--- src/rtl/trace_mem_ctrl_pkg.sv ---
// Shared constants and state encoding for the Data Trace Buffer memory side.
package trace_mem_ctrl_pkg;

  localparam int unsigned TRB_WIDTH     = 32;
  localparam int unsigned TRB_MEM_DEPTH = 16;
  localparam int unsigned TRB_DLY_BITS  = $clog2(TRB_MEM_DEPTH) + 1;

  typedef enum logic [2:0] {
    IDLE,
    PRE,
    POST,
    DONE,
    STREAM
  } trb_state_e;

endpackage

--- src/rtl/trace_mem_ram.sv ---
// Simple dual-port RAM: synchronous write, asynchronous read (read-before-write).
module trace_mem_ram #(
  parameter int unsigned WIDTH = 32,
  parameter int unsigned DEPTH = 16
) (
  input  logic                       FPGA_CLK_I,
  input  logic                       we,
  input  logic [$clog2(DEPTH)-1:0]   waddr,
  input  logic [WIDTH-1:0]           wdata,
  input  logic [$clog2(DEPTH)-1:0]   raddr,
  output logic [WIDTH-1:0]           rdata
);

  logic [WIDTH-1:0] mem [DEPTH];

  // Word write; contents are not reset.
  always_ff @(posedge FPGA_CLK_I) begin
    if (we) mem[waddr] <= wdata;
  end

  assign rdata = mem[raddr];

endmodule

--- src/rtl/trace_mem_ctrl.sv ---
// Memory-side responder of the Data Trace Buffer: circular trace capture with
// post-trigger delay and host drain, or host-filled FIFO feeding the tracer.
module trace_mem_ctrl
  import trace_mem_ctrl_pkg::*;
#(
  parameter int unsigned WIDTH    = TRB_WIDTH,
  parameter int unsigned DEPTH    = TRB_MEM_DEPTH,
  parameter int unsigned DLY_BITS = $clog2(DEPTH) + 1
) (
  input  logic                FPGA_CLK_I,
  input  logic                RST_NI,
  input  logic                EN_I,
  input  logic                MODE_I,
  input  logic                TRG_EVENT_I,
  input  logic [DLY_BITS-1:0] TRG_DELAY_I,
  output logic                TRG_DELAYED_O,
  input  logic                STORE_I,
  input  logic [WIDTH-1:0]    DATA_I,
  input  logic                REQ_I,
  output logic                LOAD_O,
  output logic [WIDTH-1:0]    DATA_O,
  input  logic [WIDTH-1:0]    HOST_WDATA_I,
  input  logic                HOST_WVALID_I,
  output logic                HOST_WREADY_O,
  output logic [WIDTH-1:0]    HOST_RDATA_O,
  output logic                HOST_RVALID_O,
  input  logic                HOST_RREADY_I,
  output logic [DLY_BITS-1:0] COUNT_O
);

  localparam int unsigned PTR_W = $clog2(DEPTH);
  localparam logic [DLY_BITS-1:0] DEPTH_C = DLY_BITS'(DEPTH);

  trb_state_e          state_q, state_n;
  logic [PTR_W-1:0]    wr_ptr_q, wr_ptr_n;
  logic [PTR_W-1:0]    rd_ptr_q, rd_ptr_n;
  logic [DLY_BITS-1:0] count_q, count_n;
  logic [DLY_BITS-1:0] dly_cnt_q, dly_cnt_n;
  logic [DLY_BITS-1:0] dly_lim;
  logic                pending_q, pending_n;
  logic                trg_q, trg_n;
  logic                load_q, load_n;
  logic [WIDTH-1:0]    data_q, data_n;

  logic                mem_we;
  logic [WIDTH-1:0]    mem_wdata;
  logic [PTR_W-1:0]    mem_raddr;
  logic [WIDTH-1:0]    mem_rdata;
  logic                wr_acc;
  logic                pop;
  logic                byp;
  logic                rvalid_c;

  trace_mem_ram #(
    .WIDTH (WIDTH),
    .DEPTH (DEPTH)
  ) u_ram (
    .FPGA_CLK_I (FPGA_CLK_I),
    .we         (mem_we),
    .waddr      (wr_ptr_q),
    .wdata      (mem_wdata),
    .raddr      (mem_raddr),
    .rdata      (mem_rdata)
  );

  assign dly_lim = (TRG_DELAY_I > DEPTH_C) ? DEPTH_C : TRG_DELAY_I;

  // Read address: oldest slot while capturing, oldest captured word while draining, FIFO head in stream.
  always_comb begin
    mem_raddr = rd_ptr_q;
    if (state_q == PRE || state_q == POST) begin
      mem_raddr = wr_ptr_q;
    end else if (state_q == DONE) begin
      mem_raddr = wr_ptr_q - PTR_W'(count_q);
    end
  end

  // Next-state, pointer, counter and tracer-response logic.
  always_comb begin
    state_n   = state_q;
    wr_ptr_n  = wr_ptr_q;
    rd_ptr_n  = rd_ptr_q;
    count_n   = count_q;
    dly_cnt_n = dly_cnt_q;
    pending_n = pending_q;
    trg_n     = trg_q;
    load_n    = 1'b0;
    data_n    = data_q;
    mem_we    = 1'b0;
    mem_wdata = DATA_I;
    wr_acc    = 1'b0;
    pop       = 1'b0;
    byp       = 1'b0;

    case (state_q)
      IDLE: state_n = MODE_I ? STREAM : PRE;

      PRE, POST: begin
        if (REQ_I) begin
          load_n = 1'b1;
          data_n = mem_rdata;
        end
        if (state_q == POST && dly_cnt_q >= dly_lim) begin
          state_n = DONE;
          trg_n   = 1'b1;
        end else if (STORE_I) begin
          mem_we   = 1'b1;
          wr_ptr_n = wr_ptr_q + 1'b1;
          if (count_q != DEPTH_C) count_n = count_q + 1'b1;
          if (state_q == POST) begin
            dly_cnt_n = dly_cnt_q + 1'b1;
            if (dly_cnt_n >= dly_lim) begin
              state_n = DONE;
              trg_n   = 1'b1;
            end
          end
        end
        if (state_q == PRE && TRG_EVENT_I) begin
          state_n   = POST;
          dly_cnt_n = '0;
        end
      end

      DONE: begin
        if (count_q != '0 && HOST_RREADY_I) count_n = count_q - 1'b1;
      end

      STREAM: begin
        wr_acc = HOST_WVALID_I && (count_q < DEPTH_C);
        if (wr_acc) begin
          mem_we    = 1'b1;
          mem_wdata = HOST_WDATA_I;
          wr_ptr_n  = wr_ptr_q + 1'b1;
        end
        if (REQ_I || pending_q) begin
          pending_n = 1'b0;
          if (count_q != '0) begin
            pop      = 1'b1;
            load_n   = 1'b1;
            data_n   = mem_rdata;
            rd_ptr_n = rd_ptr_q + 1'b1;
          end else if (wr_acc) begin
            // Filling write answers the pending request directly.
            byp      = 1'b1;
            load_n   = 1'b1;
            data_n   = HOST_WDATA_I;
            rd_ptr_n = rd_ptr_q + 1'b1;
          end else begin
            pending_n = 1'b1;
          end
        end
        if (wr_acc && !(pop || byp)) begin
          count_n = count_q + 1'b1;
        end else if (pop && !wr_acc) begin
          count_n = count_q - 1'b1;
        end
      end

      default: state_n = IDLE;
    endcase

    if (!EN_I) begin
      state_n   = IDLE;
      wr_ptr_n  = '0;
      rd_ptr_n  = '0;
      count_n   = '0;
      dly_cnt_n = '0;
      pending_n = 1'b0;
      trg_n     = 1'b0;
      load_n    = 1'b0;
      data_n    = '0;
      mem_we    = 1'b0;
    end
  end

  // State and datapath registers.
  always_ff @(posedge FPGA_CLK_I or negedge RST_NI) begin
    if (!RST_NI) begin
      state_q   <= IDLE;
      wr_ptr_q  <= '0;
      rd_ptr_q  <= '0;
      count_q   <= '0;
      dly_cnt_q <= '0;
      pending_q <= 1'b0;
      trg_q     <= 1'b0;
      load_q    <= 1'b0;
      data_q    <= '0;
    end else begin
      state_q   <= state_n;
      wr_ptr_q  <= wr_ptr_n;
      rd_ptr_q  <= rd_ptr_n;
      count_q   <= count_n;
      dly_cnt_q <= dly_cnt_n;
      pending_q <= pending_n;
      trg_q     <= trg_n;
      load_q    <= load_n;
      data_q    <= data_n;
    end
  end

  // Outputs drop to zero as soon as the block is disabled.
  assign rvalid_c      = EN_I && (state_q == DONE) && (count_q != '0);
  assign HOST_RVALID_O = rvalid_c;
  assign HOST_RDATA_O  = rvalid_c ? mem_rdata : '0;
  assign HOST_WREADY_O = EN_I && (state_q == STREAM) && (count_q < DEPTH_C);
  assign TRG_DELAYED_O = EN_I && trg_q;
  assign LOAD_O        = EN_I && load_q;
  assign DATA_O        = EN_I ? data_q : '0;
  assign COUNT_O       = EN_I ? count_q : '0;

endmodule

--- config.mk ---
export PLATFORM = ihp-sg13g2
export DESIGN_NAME = trace_mem_ctrl
export DESIGN_NICKNAME = d
export VERILOG_FILES = /design/src/rtl/trace_mem_ctrl_pkg.sv /design/src/rtl/trace_mem_ram.sv /design/src/rtl/trace_mem_ctrl.sv
export SDC_FILE = /design/constraint.sdc
export NUM_CORES = 1
export LEC_CHECK = 0
export BUFFER_PORTS_ARGS = -buffer_cell sg13g2_buf_4
export CAP_MARGIN = 20
export CORE_MARGIN = 35
export CORE_UTILIZATION = 55
export DETAILED_ROUTE_END_ITERATION = 10
export PLACE_DENSITY = 0.79
export SLEW_MARGIN = 20
export SYNTH_ARGS = -nofsm -noshare
export SYNTH_HDL_FRONTEND = slang
export SYNTH_SLANG_ARGS = --single-unit
--- constraint.sdc ---
create_clock -name FPGA_CLK_I -period 1.7 [get_ports FPGA_CLK_I]
set_input_delay 0.17 -clock FPGA_CLK_I [delete_from_list [all_inputs] [get_ports FPGA_CLK_I]]
set_output_delay 0.17 -clock FPGA_CLK_I [all_outputs]
set_load 0.01 [all_outputs]
# [Word level (Yosys, flattened, before mapping)]
# Memory sizes are Yosys's and may differ from the RTL's.
# Index checks and enable logic that the tools add are counted.
[word_totals] ff_bits=56 ram_bits=512 in_bits=78 out_inout_bits=73 n_memories=1
[op_classes] n_addsub=6 order_cmp=4 n_eq_ne=30 muxes=75 n_reduce_logical=29
[mem_list] name="u_ram.mem" depth=16 width=32 read_ports=1 rd_clocked_by_memory_dff=0 write_ports=1 line="trace_mem_ram.sv:14" source="logic [WIDTH-1:0] mem [DEPTH];"
[op_table] cell="two-way mux 32 bit" n=9
[op_table] cell="two-way mux 5 bit" n=15
[op_table] cell="one-hot mux 32 bit (2 select lines)" n=1
[op_table] cell="two-way mux 4 bit" n=11
[op_table] cell="two-way mux 1 bit" n=27
[op_table] cell="two-way mux 3 bit" n=7
[op_table] cell="!= test 3 x 1 -> 1 bit (second input constant)" n=7
[op_table] cell="!= test 3 bit (second input constant)" n=7
[op_table] cell="!= test 5 bit (second input constant)" n=4
[op_table] cell="AND reduction 4 bit" n=5
[op_table] cell="one-hot mux 5 bit (3 select lines)" n=1
[op_table] cell="logical AND 1 bit" n=12
[op_table] cell="adder 5 x 1 -> 5 bit (second input constant)" n=2
[op_table] cell=">= comparator 5 bit" n=2
[op_table] cell="one-hot mux 3 bit (3 select lines)" n=1
[op_table] cell="adder 4 x 1 -> 4 bit (second input constant)" n=2
[op_table] cell="!= test 4 bit (second input constant)" n=2
[op_table] cell="one-hot mux 4 bit (2 select lines)" n=1
[op_table] cell="equality test 3 x 2 -> 1 bit (second input constant)" n=2
[op_table] cell="!= test 2 x 1 -> 1 bit (second input constant)" n=3
[op_table] cell="AND reduction 6 bit" n=1
[op_table] cell="> comparator 5 bit (second input constant)" n=1
[op_table] cell="less-than comparator 5 bit (second input constant)" n=1
[op_table] cell="nonzero test 5 bit" n=1
[op_table] cell="14 further kinds" n=19

# [Logic depth before layout (Yosys ltp)]
# Gate-level depths: netlist of the first run.
[logic_depth] ltp_word=12 mapped_depth=13 depth_no_buf=7

# [By module]
# A second synthesis of the first run with hierarchy kept.
[hier_totals] hier_cells=2013 area_unflattened_um2=51858.4
[by_module_without_submodules] module="trace_mem_ram" n_inst=1 cells_per_inst=1457 area_each_um2=43844.4 seq_area_each_um2=25082.3
[by_module_without_submodules] module="trace_mem_ctrl" n_inst=1 cells_per_inst=556 area_each_um2=8014.1 seq_area_each_um2=2743.4

# [Least setup slack after synthesis of the first run]
# No wires, ideal clock.
[synth_timing] path_kind="reg-to-output" from="register state_q[0]" to="output port HOST_RDATA_O[18]" t_arrival_ns=1.574 required_time_ns=1.530 path_slack_ns=-0.044 path_stages_with_launch=13 cell_sequence="dfrbpq_1 > buf_16 > xor2_1 > and2_1 > buf_8 > a21o_1 > a22oi_1 > buf_4 > buf_8 > buf_8 > mux4_1 > mux4_1 > and2_1"
[synth_between] elab_chain_cells=5 elab_cells_between_ends=10 cone_classes="eq/ne: 3; mux: 3; reduce/logical: 3; memory: 1"
[synth_lines] item="from (decl)" line="trace_mem_ctrl.sv:34" source="trb_state_e state_q, state_n;"
[synth_lines] item="from (signal assigned)" line="trace_mem_ctrl.sv:189" source="state_q <= state_n;"
[synth_lines] item="equality test 3 x 2 -> 1 bit, or another cell as far along" line="trace_mem_ctrl.sv:73, trace_mem_ctrl.sv:202"
[synth_lines] item="two-way mux 4 bit / logical OR 1 bit (equally long branches)" line="trace_mem_ctrl.sv:73, trace_mem_ctrl.sv:71"
[synth_lines] item="two-way mux 4 bit" line="trace_mem_ctrl.sv:71" source="if (state_q == PRE || state_q == POST) begin"
[synth_lines] item="memory (16 x 32 bit)"
[synth_lines] item="two-way mux 32 bit *" line="trace_mem_ctrl.sv:204" source="assign HOST_RDATA_O = rvalid_c ? mem_rdata : '0;"
[synth_lines] item="to (decl)" line="trace_mem_ctrl.sv:25" source="output logic [WIDTH-1:0] HOST_RDATA_O,"
# Every way passes the cells marked *; elsewhere a longest branch is shown, timed or not.

# [Final worst setup path of the first run]
[layout_timing] from="register state_q[1]" to="output port HOST_RDATA_O[9]"
# The elaborated chain is that of the path after synthesis.

==> summary.md, run 1 <==
| Metric | Value |
|---|---|
| Status | finished with violations |
| Failing checks | max-fanout violations, negative setup slack |
| # IOs | between 150 and 200 |
| DRC viols | 0 |
| Initial Util | between 50% and 60% |
| # port buffers | 150 |
| Vias in the first global route | just under 20k |
| Rel. slew slack | 86.9% |
| DPL Wire Length | around 79000 um |
| Register-to-Register Path Depth | 12 |
| Longest Clk Path Bufs | 3 |
| Wl on Metal2 | just under 60000 um |
| Storage cell area | around 0.028 mm^2 |
| Max FO, Critical Path | 8 |
| Combinational share of power | under 10% |
| Clock-pin slew on the worst setup and hold paths | ~0.02 ns |
| Leakage power | 2.19 uW |
| Final setup fails | about 570 |
| Critical Setup Path Class | flop to output port |
| Final Critical Period | about 2.2 ns |
| Antenna violations before repair | 0 |
| GRT Residual Overflow | 0 |
| H-tree depth | 4 |
| Clock buffer count from CTS | around 90 |
| Pins over their fanout limit | 1 |
| Max cap viols | 0 |
| Area grow syn2layout | 30.3% |
| TAP cells | 0 |
| Peak VDD IR | 7.93 mV |
| Top routing layer used | Metal5 |
| Mean Syn Cell Area | 26.0 um^2 |
| Placed cell areas | between 0.06 and 0.07 mm^2 |
| CP Buf/Inv Count | 4 |
| Synth warn | 1 |
| Arr. time, crit path | slightly above 2 ns |
| Family with the most delay on the worst path | multiplexers |
| CP endpoint kind | output port |
| Total wire length | between 100000 and 150000 um |
| Seq/Total Area, Yosys | between 50% and 60% |
| Nature of the critical path startpoint | flop |
| Chip width | between 300 and 400 um |
| Filler instances | 3273 |
| Fin area | 0.0665 mm^2 |
| Row cnt | between 70 and 80 |
| ANT cells | 0 |
| DR pass1 iterations | 5 |
| First-pass GRT wire length | between 150000 and 200000 um |
| Post-synthesis cell count | ~2.0k |
| Pwr Density | ~530 mW/mm^2 |
| RSZ-0062 raised after global routing | true |
| R2r endpoint | u_ram.mem[11][4]$_DFFE_PP_ |
| RD Place Congestion | approximately 0.53 |
| Multi-input combinational cell area | 0.0201 mm^2 |
| GRT Total Usage | 9.64% |
| Most common cell after layout, fill and taps aside | dfrbpq_1 |
| Core Region | ~0.091 mm^2 |
| Clock power frac | 34.9% |
| WP data required | roughly 1.5 ns |
| Slew Viols, Final | 0 |
| Critical R2R Launch | state_q[1]$_DFFE_PN0P_ |
| Nets@finish | around 3.0k |
| Final Non-Filler Cells | just under 3k |
| Distinct cell type count after synthesis | 37 |
| Routed length on Metal4 | ~3400 um |
| Wire per inst | between 30 and 40 um |
| Flip-flop and latch count after synthesis | 568 |
| Worst path max stage delay | 0.26 ns |
| Max Freq | between 0.4 and 0.5 GHz |
| Metal3 Routed Length | 46100 um |
| Largest net degree at the start of global routing | 17 |
| Crit path launch | state_q[1]$_DFFE_PN0P_ |
| Part of the power in registers | between 50% and 60% |
| Latest clock arrival within the worst-skew pair | around 0.33 ns |
| Switching fraction of total power | roughly 16% |
| Reg-to-reg slack, setup | -0.23 ns |
| Num Clock Sinks | between 500 and 600 |
| Fraction of layout cells with a size suffix above 1 | 19.1% |
| Crit-path most repeated cell | buf_8 |
| Placed cell count | roughly 2.8k |
| Antenna Violating Nets Remaining | 0 |
| Hold Crit Depth | 3 |
| Die Area | 0.140 mm^2 |
| Hold WC Path Type | input port to flop |
| Most frequent cells in the layout | dfrbpq_1, mux2_1, tiehi |
| Final hold viol count | 0 |
| P_sw | around 5800 uW |
| Hold Path End | state_q[2]$_DFFE_PN0P_ |
| Slew @ Worst Pin | around 0.33 ns |
| Root Buffer | buf_16 |
| Initial drt markers | 1019 |
| Internal power | roughly 30000 uW |
| Cells along the critical path | xor2_1, and2_1, a21o_1, a22oi_1, buf_8, buf_8, buf_8, mux4_1, mux4_1, and2_1, buf_4 |
| Cell Area, Synth | between 0.05 and 0.06 mm^2 |
| Clock Skew | approximately 0.013 ns |
| HP Start | MODE_I |
| Avg Vias per Cell | roughly 6.3 |
| Die height | 375 um |
| TritonCTS clock tree | done |
| Fin crit share | 130% |
| Crit-path slowest cell | mux4_1 |
| Vias | approximately 19k |
| Crit path setup slack, layout | -0.506 ns |
==> worst min-delay path, cell delays in order <==
cell     delay (ns)
buf_4          0.06
o21ai_1        0.09
nor2_1         0.04
==> logic make-up (layout without fill, tap and decap cells) <==
family          Yosys count  count (layout)  share of synthesized area, %
simple gates            250             250                          4.51
compound gates          133             133                          2.98
flops                   568             568                          54.5
mux                     710             710                          31.5
buf+inv                 290             781                          6.16
xor+xnor                 10              10                         0.285
other cells               1             512                        0.0142
==> worst max-delay path by stage <==
stage,cells past startpoint,endpoint,slack [ns]
3_5_place_dp,13,HOST_RDATA_O[18],-0.32
5_1_grt,11,HOST_RDATA_O[10],-0.69
6_report,11,HOST_RDATA_O[9],-0.51
2_1_floorplan,12,HOST_RDATA_O[18],-0.009
3_3_place_gp,12,HOST_RDATA_O[18],-0.26
4_1_cts,11,HOST_RDATA_O[14],-0.56
==> power by group through the flow <==
stage | Clock, uW | Sequential (uW) | Combinational [uW]
after floorplan | 0 | 19600 | 2190
after global placement | 0 | 19700 | 3130
after detailed placement | 0 | 19700 | 3210
after CTS | 12400 | 19600 | 3400
after global routing | 12800 | 19600 | 3730
final | 12400 | 19600 | 3490
==> per-layer routing <==
layer | track usage, % | vias to the layer above
Metal1 | - | 9259
Metal5 | 0 | -
Metal4 | 0.370 | 6
Metal2 | 23.9 | 9018
Metal3 | 15.1 | 482
==> cell usage after synthesis, drive strengths merged <==
library cell / instances / area share [%]
and3: 10 / 0.25
mux4: 160 / 12
buf: 238 / 5.6
a22oi: 12 / 0.26
or3: 1 / 0.025
tiehi: 1 / 0.014
xor2: 4 / 0.11
and4: 1 / 0.028
nor2: 69 / 0.98
a21oi: 21 / 0.38
mux2: 550 / 20
dfrbpq: 568 / 55
xnor2: 6 / 0.17
nand2b: 10 / 0.19
a21o: 75 / 1.9
inv: 52 / 0.57
nor4: 35 / 0.79
nand4: 16 / 0.34
and2: 45 / 0.80
a221oi: 3 / 0.085
nand3: 6 / 0.11
nor2b: 11 / 0.21
nand2: 25 / 0.36
or2: 5 / 0.089
nand3b: 6 / 0.15
o21ai: 22 / 0.39
nor3: 10 / 0.19
==> sequential cells by signal, summed over array words and instances (netlist names) <==
register	cells
count_q	5
data_q	32
dly_cnt_q	5
load_q	1
pending_q	1
rd_ptr_q	4
state_q	3
trg_q	1
u_ram.mem	512
wr_ptr_q	4
==> final cells by class <==
type / count / area share [%]
clock buffers: 97 / 6.62
repair buffers: 632 / 15.2
tie cells: 512 / 5.59
inverters: 52 / 0.434
multi-input cells: 1103 / 30.2
flip-flops and latches: 568 / 41.9
==> stage by stage <==
stage          setup WS, ns  hold slack, ns  TNS, ns  power, uW  util (%)
2_1_floorplan      -0.00938           0.264   -0.172      21800         -
3_3_place_gp         -0.258           0.281   -41.50      22800      66.4
3_5_place_dp         -0.319           0.294   -70.41      22900      66.4
4_1_cts              -0.563         0.00801   -79.87      35300      72.6
5_1_grt              -0.690         0.00452  -154.25      36200      73.1
6_report             -0.506          0.0629   -89.70      35400      73.1
==> timing repair <==
action,4_1_cts,5_1_grt
endpoints found under the hold margin,1,0
hold buffers,1,0
setup buffers,42,29
endpoints found under the setup margin,576,583
gates resized for setup,110,32
pin swaps,30,13
Note: power is estimated with default switching activity, not from simulation.
==> inputs of run 2 (changes only) <==
--- a/config.mk
+++ b/config.mk
@@ -5,12 +5,13 @@
 export SDC_FILE = /design/constraint.sdc
 export NUM_CORES = 1
 export LEC_CHECK = 0
+export ABC_AREA = 1
 export BUFFER_PORTS_ARGS = -buffer_cell sg13g2_buf_4
 export CAP_MARGIN = 20
 export CORE_MARGIN = 35
-export CORE_UTILIZATION = 55
+export CORE_UTILIZATION = 56
 export DETAILED_ROUTE_END_ITERATION = 10
-export PLACE_DENSITY = 0.79
+export PLACE_DENSITY = 0.78
 export SLEW_MARGIN = 20
 export SYNTH_ARGS = -nofsm -noshare
 export SYNTH_HDL_FRONTEND = slang
==> run 2 against run 1 <==
Against the previous run:
- via count grew 96%
- clock skew grew 0.0036 ns
- the run still ends with max-fanout violations, negative setup slack unresolved
- critical path depth grew 7
- die area grew 8.9%
- hold slack lost 0.0035 ns
- first-iteration DRC count grew to 4.3 times the previous value
- clock-buffer cell count is the same
==> summary.md, run 2 <==
| Metric | Value |
|---|---|
| Fin crit share | 162% (+32 points) |
| Nature of the critical path startpoint | flop |
| DRC viols | 0 (unchanged) |
| DPL Wire Length | 104000 um (+31%) |
| DR pass1 iterations | 5 (unchanged) |
| Top cell type's share of synthesized area | 48.2% (-6.3 points) |
| # IOs | 151 (unchanged) |
| Hold Slack | 0.0594 ns (-0.00350 ns) |
| Vias | 36.7k (+96%) |
| Critical Setup Path Class | flop to output port |
| Final setup fails | 589 (+2.6%) |
| Internal power | 45600 uW (+54%) |
| Routed length on Metal4 | 39900 um (+1100%) |
| Clock-pin slew on the worst setup and hold paths | 0.03 ns (about the same) |
| Combinational share of power | 46.2% (+36 points) |
| Most common cell after layout, fill and taps aside | nand2_1 |
| Chip width | 391 um (+4.4%) |
| Final hold viol count | 0 (unchanged) |
| Post-synthesis cell count | 3753 (+91%) |
| Antenna violations before repair | 0 (unchanged) |
| CP Buf/Inv Count | 9 (+5) |
| Num Clock Sinks | 568 (unchanged) |
| Post-synthesis mux area share | 0.0315% (-31 points) |
| Core Region | 0.102 mm^2 (+12%) |
| Initial Util | 56.7% (+0.52 points) |
| Pwr Density | 826 mW/mm^2 (+55%) |
| Worst path max stage delay | 0.21 ns (-0.05 ns) |
| Avg Vias per Cell | 7.15 (+13%) |
| Cell Area, Synth | 0.0577 mm^2 (+13%) |
| Row cnt | 84 (+6.3%) |
| Post-synthesis simple-gate area fraction | 30.1% (+26 points) |
| Peak VDD IR | 22.5 mV (+180%) |
| Metal3 Routed Length | 73500 um (+59%) |
| Mean Syn Cell Area | 15.4 um^2 (-41%) |
| CP endpoint kind | output port |
| Crit-path slowest cell | dfrbpq_2 |
| Cells along the critical path | inv_4, buf_1, buf_1, nand3_1, nand2_2, nand2_1, nand2_2, buf_8, buf_16, buf_16, buf_8, nand3_1, nand3_1, nand3_1, buf_1, nand2_2, and2_1, buf_8 |
| Part of the power in registers | 35.0% (-20 points) |
| Seq/Total Area, Yosys | 48.2% (-6.3 points) |
| GRT Residual Overflow | 0 (unchanged) |
| Total wire length | 205000 um (+88%) |
| Status | finished with violations |
| Clock buffer count from CTS | 88 (unchanged) |
| WP data required | 1.53 ns (about the same) |
| Family with the most delay on the worst path | simple AND/OR/NAND/NOR gates |
| ANT cells | 0 (unchanged) |
| Largest net degree at the start of global routing | 17 (unchanged) |
| Antenna Violating Nets Remaining | 0 (unchanged) |
| Flip-flop count of the largest register after layout | 512 (unchanged) |
| TAP cells | 0 (unchanged) |
| # port buffers | 150 (unchanged) |
| RSZ-0062 raised after global routing | true |
| Commonest cells post-synth | nand2_1, dfrbpq_1, o21ai_1, nand3_1, inv_1 |
| Switching fraction of total power | 33.6% (+17 points) |
| Latest clock arrival within the worst-skew pair | 0.35 ns (+0.02 ns) |
| Vias in the first global route | 29.8k (+50%) |
| Slew Viols, Final | 0 (unchanged) |
| Clock power frac | 18.8% (-16 points) |
| Synth area leaders | dfrbpq_1, nand2_1, o21ai_1 |
| Wire per inst | 39.8 um (+8.7%) |
| Hold WC Path Type | input port to async pin |
| Die height | 391 um (+4.4%) |
| Most flops, register | u_ram.mem |
| Crit-path most repeated cell | nand3_1 |
| Die Area | 0.153 mm^2 (+8.9%) |
| P_sw | 23000 uW (+300%) |
| Top Registers | u_ram.mem x512, data_q x32 |
| Crit path setup slack, layout | -1.05 ns (-0.544 ns) |
| Rel. slew slack | 78.2% (-8.7 points) |
| Pins over their fanout limit | 1 (unchanged) |
| Clock Skew | 0.0169 ns (+0.00357 ns) |
| Initial drt markers | 4429 (+330%) |
| Nets@finish | 5207 (+72%) |
| Top routing layer used | Metal5 |
| Max Freq | 0.364 GHz (-20%) |
| Max cap viols | 0 (unchanged) |
| First-pass GRT wire length | 217000 um (+36%) |
| Distinct cell type count after synthesis | 31 (-16%) |
| Filler instances | 2751 (-16%) |
| GRT Total Usage | 11.9% (+2.2 points) |
| Failing checks | max-fanout violations, negative setup slack |
| Slew @ Worst Pin | 0.546 ns (+0.217 ns) |
| Flip-flop and latch count after synthesis | 568 (unchanged) |
| Compound-Gate Fraction of Synth Area | 9.87% (+6.9 points) |
| Synth warn | 1 (unchanged) |
| Placed cell areas | 0.0684 mm^2 (+13%) |
| Post-synthesis xor/xnor area fraction | 0.201% (-0.083 points) |
| Fin area | 0.0831 mm^2 (+25%) |
| Final Critical Period | 2.75 ns (+0.544 ns) |
| Arr. time, crit path | 2.58 ns (+0.54 ns) |
| Post-synth top area cell | dfrbpq_1 |
| Fraction of layout cells with a size suffix above 1 | 25.5% (+6.4 points) |
| Combinational family with the most area after synthesis | simple AND/OR/NAND/NOR gates |
| Total Neg Setup Slack | -112.31 ns (-22.61 ns) |
| Longest Clk Path Bufs | 3 (unchanged) |
| Count leader, synth | nand2_1 |
| Most used DFF post-synth | dfrbpq_1 |
| RD Place Congestion | 0.565 (+6.9%) |
| H-tree depth | 4 (unchanged) |
| TritonCTS clock tree | done |
| Overall Power | 68700 uW (+94%) |
| Leakage power | 2.24 uW (+2.3%) |
| Area grow syn2layout | 44.1% |
| Most frequent cells in the layout | nand2_1, o21ai_1, dfrbpq_1 |
| Wl on Metal2 | 90500 um (+53%) |
| Root Buffer | buf_16 |
| Max FO, Critical Path | 6 (-2) |
run 2: path summary, 6_finish.rpt:
kind | startpoint | end | slack, ns | cells past startpoint
setup / recovery | state_q[2]$_DFFE_PN0P_ | HOST_RDATA_O[14] | -1.05 | 18
hold / removal | RST_NI | data_q[0]$_DFFE_PN0P_ | 0.06 | 1
setup reg to reg | state_q[2]$_DFFE_PN0P_ | data_q[14]$_DFFE_PN0P_ | -0.98 | 25
hold reg to reg | u_ram.mem[3][9]$_DFFE_PP_ | u_ram.mem[3][9]$_DFFE_PP_ | 0.28 | 2
max in group asynchronous | RST_NI | data_q[6]$_DFFE_PN0P_ | 1.04 | 3
min in group FPGA_CLK_I | HOST_WDATA_I[17] | data_q[17]$_DFFE_PN0P_ | 0.11 | 5
run 2: metal layers:
layer | GRT usage (%) | vias up
Metal5 | 0 | -
Metal4 | 1.15 | 108
Metal3 | 17.8 | 4321
Metal2 | 29.8 | 17300
Metal1 | - | 15000
run 2: area by class of cell:
class / count / area, um^2 / area share, %
inverter: 184 / 1070 / 1.29
sequential: 568 / 27800 / 33.5
multi-input combinational: 2637 / 23800 / 28.6
timing repair buffer: 1138 / 22300 / 26.8
clock buffer: 97 / 4400 / 5.29
tie: 512 / 3720 / 4.47
run 2: metrics by stage:
| stage | setup WS (ns) | instances | utilization, % |
|---|---|---|---|
| CTS | -0.705 | 5040 | 74.1 |
| floorplan | 0.0825 | 4264 | - |
| global route | -1.13 | 5136 | 81.7 |
| global placement | -0.353 | 4805 | 67.2 |
| finish | -1.05 | 5136 | 81.7 |
| detailed placement | -0.484 | 4809 | 67.2 |
run 2: power groups by stage:
| stage | logic [uW] | clock network, uW | registers, uW |
|---|---|---|---|
| floorplan | 14900 | 0 | 23300 |
| global placement | 21700 | 0 | 23700 |
| detailed placement | 22300 | 0 | 23700 |
| CTS | 25400 | 12400 | 23600 |
| global route | 33200 | 13200 | 24200 |
| finish | 31700 | 12900 | 24000 |
run 2: repair_timing:
item / 4_1_cts / 5_1_grt
pin swaps: 66 / 220
setup buffers: 148 / 161
endpoints found under the setup margin: 562 / 569
gates resized for setup: 211 / 683
hold buffers: 1 / 0
hold endpoints to repair: 1 / 0
run 2: cells by family (layout without fill, tap and decap cells):
kind of cell              count (synthesis)  count (layout)
muxes                                     1               1
DFF                                     568             568
AOI/OAI and AO/OA                       627             627
other                                     1             512
and+or+nand+nor                        2001            2001
buffers and inverters                   547            1419
xor gates and xnor gates                  8               8
==> inputs of run 3 (changes only) <==
--- a/config.mk
+++ b/config.mk
@@ -9,10 +9,11 @@
 export BUFFER_PORTS_ARGS = -buffer_cell sg13g2_buf_4
 export CAP_MARGIN = 20
 export CORE_MARGIN = 35
-export CORE_UTILIZATION = 56
+export CORE_UTILIZATION = 60
 export DETAILED_ROUTE_END_ITERATION = 10
-export PLACE_DENSITY = 0.78
+export PLACE_DENSITY = 0.8
 export SLEW_MARGIN = 20
 export SYNTH_ARGS = -nofsm -noshare
 export SYNTH_HDL_FRONTEND = slang
+export SYNTH_HIERARCHICAL = 1
 export SYNTH_SLANG_ARGS = --single-unit
==> constraint.sdc (replaced) <==
create_clock -name FPGA_CLK_I -period 2.85 [get_ports FPGA_CLK_I]
set_input_delay 0.285 -clock FPGA_CLK_I [delete_from_list [all_inputs] [get_ports FPGA_CLK_I]]
set_output_delay 0.285 -clock FPGA_CLK_I [all_outputs]
set_load 0.01 [all_outputs]
==> run 3 against run 2 <==
Against the previous run:
- the flow finishes with violations (max-fanout violations)
- area after synthesis decreased by 0.47%
- wire length shrank 40%
- final cell count is 9.7% lower
- via count shrank 26%
- clock skew fell by 0.0077 ns
- first-iteration DRC count is 63% lower
- global-route usage is 1.1 points lower
- sequential power fell by 39%
- clock-buffer cell count unchanged
- register-to-register slack better by 1.3 ns
- sequential share of layout area rose by 8.8 points
- clock power is 43% lower
==> summary.md, run 3 <==
| Metric | Value |
|---|---|
| Hold Crit Depth | 3 |
| Cells along the critical path | xnor2_1, nand2b_1, o21ai_1, xor2_1, nand2_1, a22oi_1, buf_8, buf_4, buf_2, buf_2, nand2_1, nand3_1, nand3_1, nand3_1, nand2_1, inv_1, nor2_1, buf_4 |
| Family with the most delay on the worst path | buffers and inverters |
| Critical R2R Launch | state_q[1]$_DFFE_PN0P_ |
| Nets@finish | 4711 (-9.5%) |
| Pwr Density | 492 mW/mm^2 (-40%) |
| Max FO, Critical Path | 8 (+2) |
| Final setup fails | 0 (-100%) |
| Fin area | 0.0658 mm^2 (-21%) |
| Total wire length | 123000 um (-40%) |
| Num Clock Sinks | 568 (unchanged) |
| Placed cell areas | 0.0609 mm^2 (-11%) |
| Multi-input combinational cell area | 0.0217 mm^2 (-8.9%) |
| Final Critical Period | between 2 and 3 ns |
| Arr. time, crit path | 2.38 ns (-0.20 ns) |
| CP endpoint kind | output port |
| Critical Setup Path Class | flop to output port |
| GRT busiest layer | Metal2 |
| Most flops, register | u_ram/mem |
| Place WS | 0.223 ns (+0.707 ns) |
| Slew @ Worst Pin | 0.597 ns (+0.0511 ns) |
| Post-synth top area cell | dfrbpq_1 |
| Failing checks | max-fanout violations |
| Vias | 27.1k (-26%) |
| Flip-flop count of the largest register after layout | 512 (unchanged) |
| TAP cells | 0 (unchanged) |
| Final Non-Filler Cells | 4640 (-9.7%) |
| Most used DFF post-synth | dfrbpq_1 |
| R2r endpoint | u_ram/mem[9][6]$_DFFE_PP_ |
| Die Area | 0.144 mm^2 (-5.9%) |
| Hold WC Path Type | input port to flop |
| TritonCTS clock tree | done |
| Antenna Violating Nets Remaining | 0 (unchanged) |
| CTS Hold Bufs | 0 (-1) |
| Placed cell count | 4520 (-6.0%) |
| DR pass1 iterations | 5 (unchanged) |
| Max Freq | ~0.38 GHz |
| Wire per inst | 26.4 um (-34%) |
| GRT Residual Overflow | 0 (unchanged) |
| Clock buffer count from CTS | 88 (unchanged) |
| Synth warn | 4 (+3) |
| Reg-to-reg slack, setup | 0.34 ns (+1.32 ns) |
| Clock Skew | 0.00915 ns (-0.00773 ns) |
| Cell Area, Synth | 0.0574 mm^2 (-0.47%) |
| Largest net degree at the start of global routing | 17 (unchanged) |
| Hold Path End | load_q$_DFF_PN0_ |
| Final hold viol count | 0 (unchanged) |
| Synth area leaders | dfrbpq_1, nand2_1, o21ai_1 |
| Row cnt | 81 (-3.6%) |
| Clock-pin slew on the worst setup and hold paths | 0.02 ns (about the same) |
| Hold Slack | 0.140 ns (+0.0808 ns) |
| Max cap viols | 0 (unchanged) |
| Crit-path slowest cell | dfrbpq_2 |
| # port buffers | 150 (unchanged) |
| Worst path max stage delay | 0.21 ns (about the same) |
| HP Start | REQ_I |
| Crit path setup slack, layout | 0.187 ns (+1.24 ns) |
| Top cell type's share of synthesized area | 48.5% (+0.23 points) |
| Longest Clk Path Bufs | 3 (unchanged) |
| Pins over their fanout limit | 1 (unchanged) |
| Mean Syn Cell Area | 15.6 um^2 (+1.5%) |
| Peak VDD IR | 18.6 mV (-17%) |
| RD Place Congestion | 0.601 (+6.3%) |
| Storage cell area | 0.0278 mm^2 (about the same) |
| GRT Total Usage | 10.8% (-1.1 points) |
| Fin crit share | between 90% and 100% |
| Register-to-Register Path Depth | 15 (-40%) |
| Rel. slew slack | 76.2% (-2.0 points) |
| Nature of the critical path startpoint | flop |
| Latest clock arrival within the worst-skew pair | 0.34 ns (about the same) |
| Chip width | 379 um (-3.0%) |
| GR Util Metal4 | 0.305% (-0.85 points) |
| Flip-flop and latch count after synthesis | 568 (unchanged) |
| DRC viols | 0 (unchanged) |
| Most common cell after layout, fill and taps aside | nand2_1 |
| Slew Viols, Final | 0 (unchanged) |
| CP Buf/Inv Count | 6 (-3) |
| Seq/Total Area, Yosys | 48.5% (+0.23 points) |
| Count leader, synth | nand2_1 |
| Commonest cells post-synth | nand2_1, dfrbpq_1, o21ai_1, nand3_1, inv_1 |
| Leakage power | 2.25 uW (+0.39%) |
| Initial Util | 60.7% (+4.0 points) |
| # IOs | 151 (unchanged) |
| Top Registers | u_ram/mem x512, data_q x32 |
| Initial drt markers | 1631 (-63%) |
| Area grow syn2layout | 14.6% |
| Avg Vias per Cell | 5.83 (-18%) |
| Root Buffer | buf_16 |
| Filler instances | 4384 (+59%) |
| Fraction of layout cells with a size suffix above 1 | 11.4% (-14 points) |
| Core Region | 0.0946 mm^2 (-7.0%) |
| Grt Metal3 use | 18.3% (+0.54 points) |
| Die height | 379 um (-3.0%) |
| Antenna violations before repair | 0 (unchanged) |
| ANT cells | 0 (unchanged) |
| Most frequent cells in the layout | nand2_1, dfrbpq_1, o21ai_1 |
| Status | finished with violations |
| First-pass GRT wire length | 184000 um (-15%) |
| Metal2 usage | 25.2% (-4.6 points) |
| Vias in the first global route | 26.4k (-11%) |
| Post-synthesis cell count | 3680 (-1.9%) |
| H-tree depth | 4 (unchanged) |
| Distinct cell type count after synthesis | 35 (+13%) |
| WP data required | 2.57 ns (+1.04 ns) |
| DPL Wire Length | 92800 um (-11%) |
run 3: worst register-to-register path, stage by stage (launching register included):
cell	delay, ns
dfrbpq_2	0.21
inv_2	0.05
nor3_2	0.13
nor2_2	0.11
inv_4	0.06
buf_1	0.09
nor3_2	0.04
a21oi_1	0.08
nand3_1	0.22
nor2_1	0.21
nand3_1	0.32
nor2_2	0.34
buf_2	0.23
buf_2	0.16
nand2_1	0.09
o21ai_1	0.05
run 3: report_power, final:
group / total, uW / switching [uW] / internal [uW]
Sequential: 14600 / 773 / 13900
Clock: 7400 / 2460 / 4940
Combinational: 10400 / 6410 / 3950
run 3: worst max path at each step:
| stage | start | endpoint | slack, ns | cells past startpoint |
|---|---|---|---|---|
| finish | wr_ptr_q[1]$_DFFE_PN0P_ | HOST_RDATA_O[14] | 0.19 | 18 |
| global route | state_q[0]$_DFFE_PN0P_ | HOST_RDATA_O[30] | -0.05 | 19 |
| detailed placement | count_q[0]$_DFFE_PN0P_ | HOST_RDATA_O[31] | 0.22 | 16 |
| global placement | count_q[0]$_DFFE_PN0P_ | HOST_RDATA_O[31] | 0.23 | 16 |
| CTS | wr_ptr_q[1]$_DFFE_PN0P_ | HOST_RDATA_O[21] | 0.004 | 19 |
| floorplan | count_q[0]$_DFFE_PN0P_ | HOST_RDATA_O[11] | 1.07 | 17 |
run 3: metal layers:
layer / routed length (um) / up-vias
Metal5: 178 / -
Metal4: 6070 / 17
Metal3: 57200 / 942
Metal2: 59100 / 12400
Metal1: - / 13700
run 3: timing repair:
action / CTS / global route
pin swaps: 2 / 12
endpoints found under the hold margin: 0 / 0
resized for setup: 27 / 83
setup endpoints to repair: 32 / 32
setup buffers: 6 / 17
run 3: logic make-up (layout without fill, tap and decap cells):
group	count (synthesis)	after routing	synth area share [%]
other	1	512	0.0126
AO/OA/AOI/OAI	749	749	12.4
XOR/XNOR	10	10	0.253
AND/OR/NAND/NOR	1726	1726	24.0
multiplexers	33	33	1.04
buffers and inverters	593	1042	13.9
flip-flops	568	568	48.5
run 3: area by class of cell:
type | instances | share of cell area, %
Sequential cell | 568 | 42.3
Tie cell | 512 | 5.65
Multi-Input combinational cell | 2518 | 32.9
Inverter | 302 | 2.59
Clock buffer | 97 | 6.69
Timing Repair Buffer | 643 | 9.83
run 3: stage by stage:
| stage | TNS [ns] | power (uW) | utilization, % |
|---|---|---|---|
| finish | 0 | 32400 | 69.5 |
| CTS | 0 | 32000 | 69.1 |
| floorplan | 0 | 22200 | - |
| detailed placement | 0 | 24400 | 64.3 |
| global route | -0.464 | 33900 | 69.5 |
| global placement | 0 | 24200 | 64.3 |
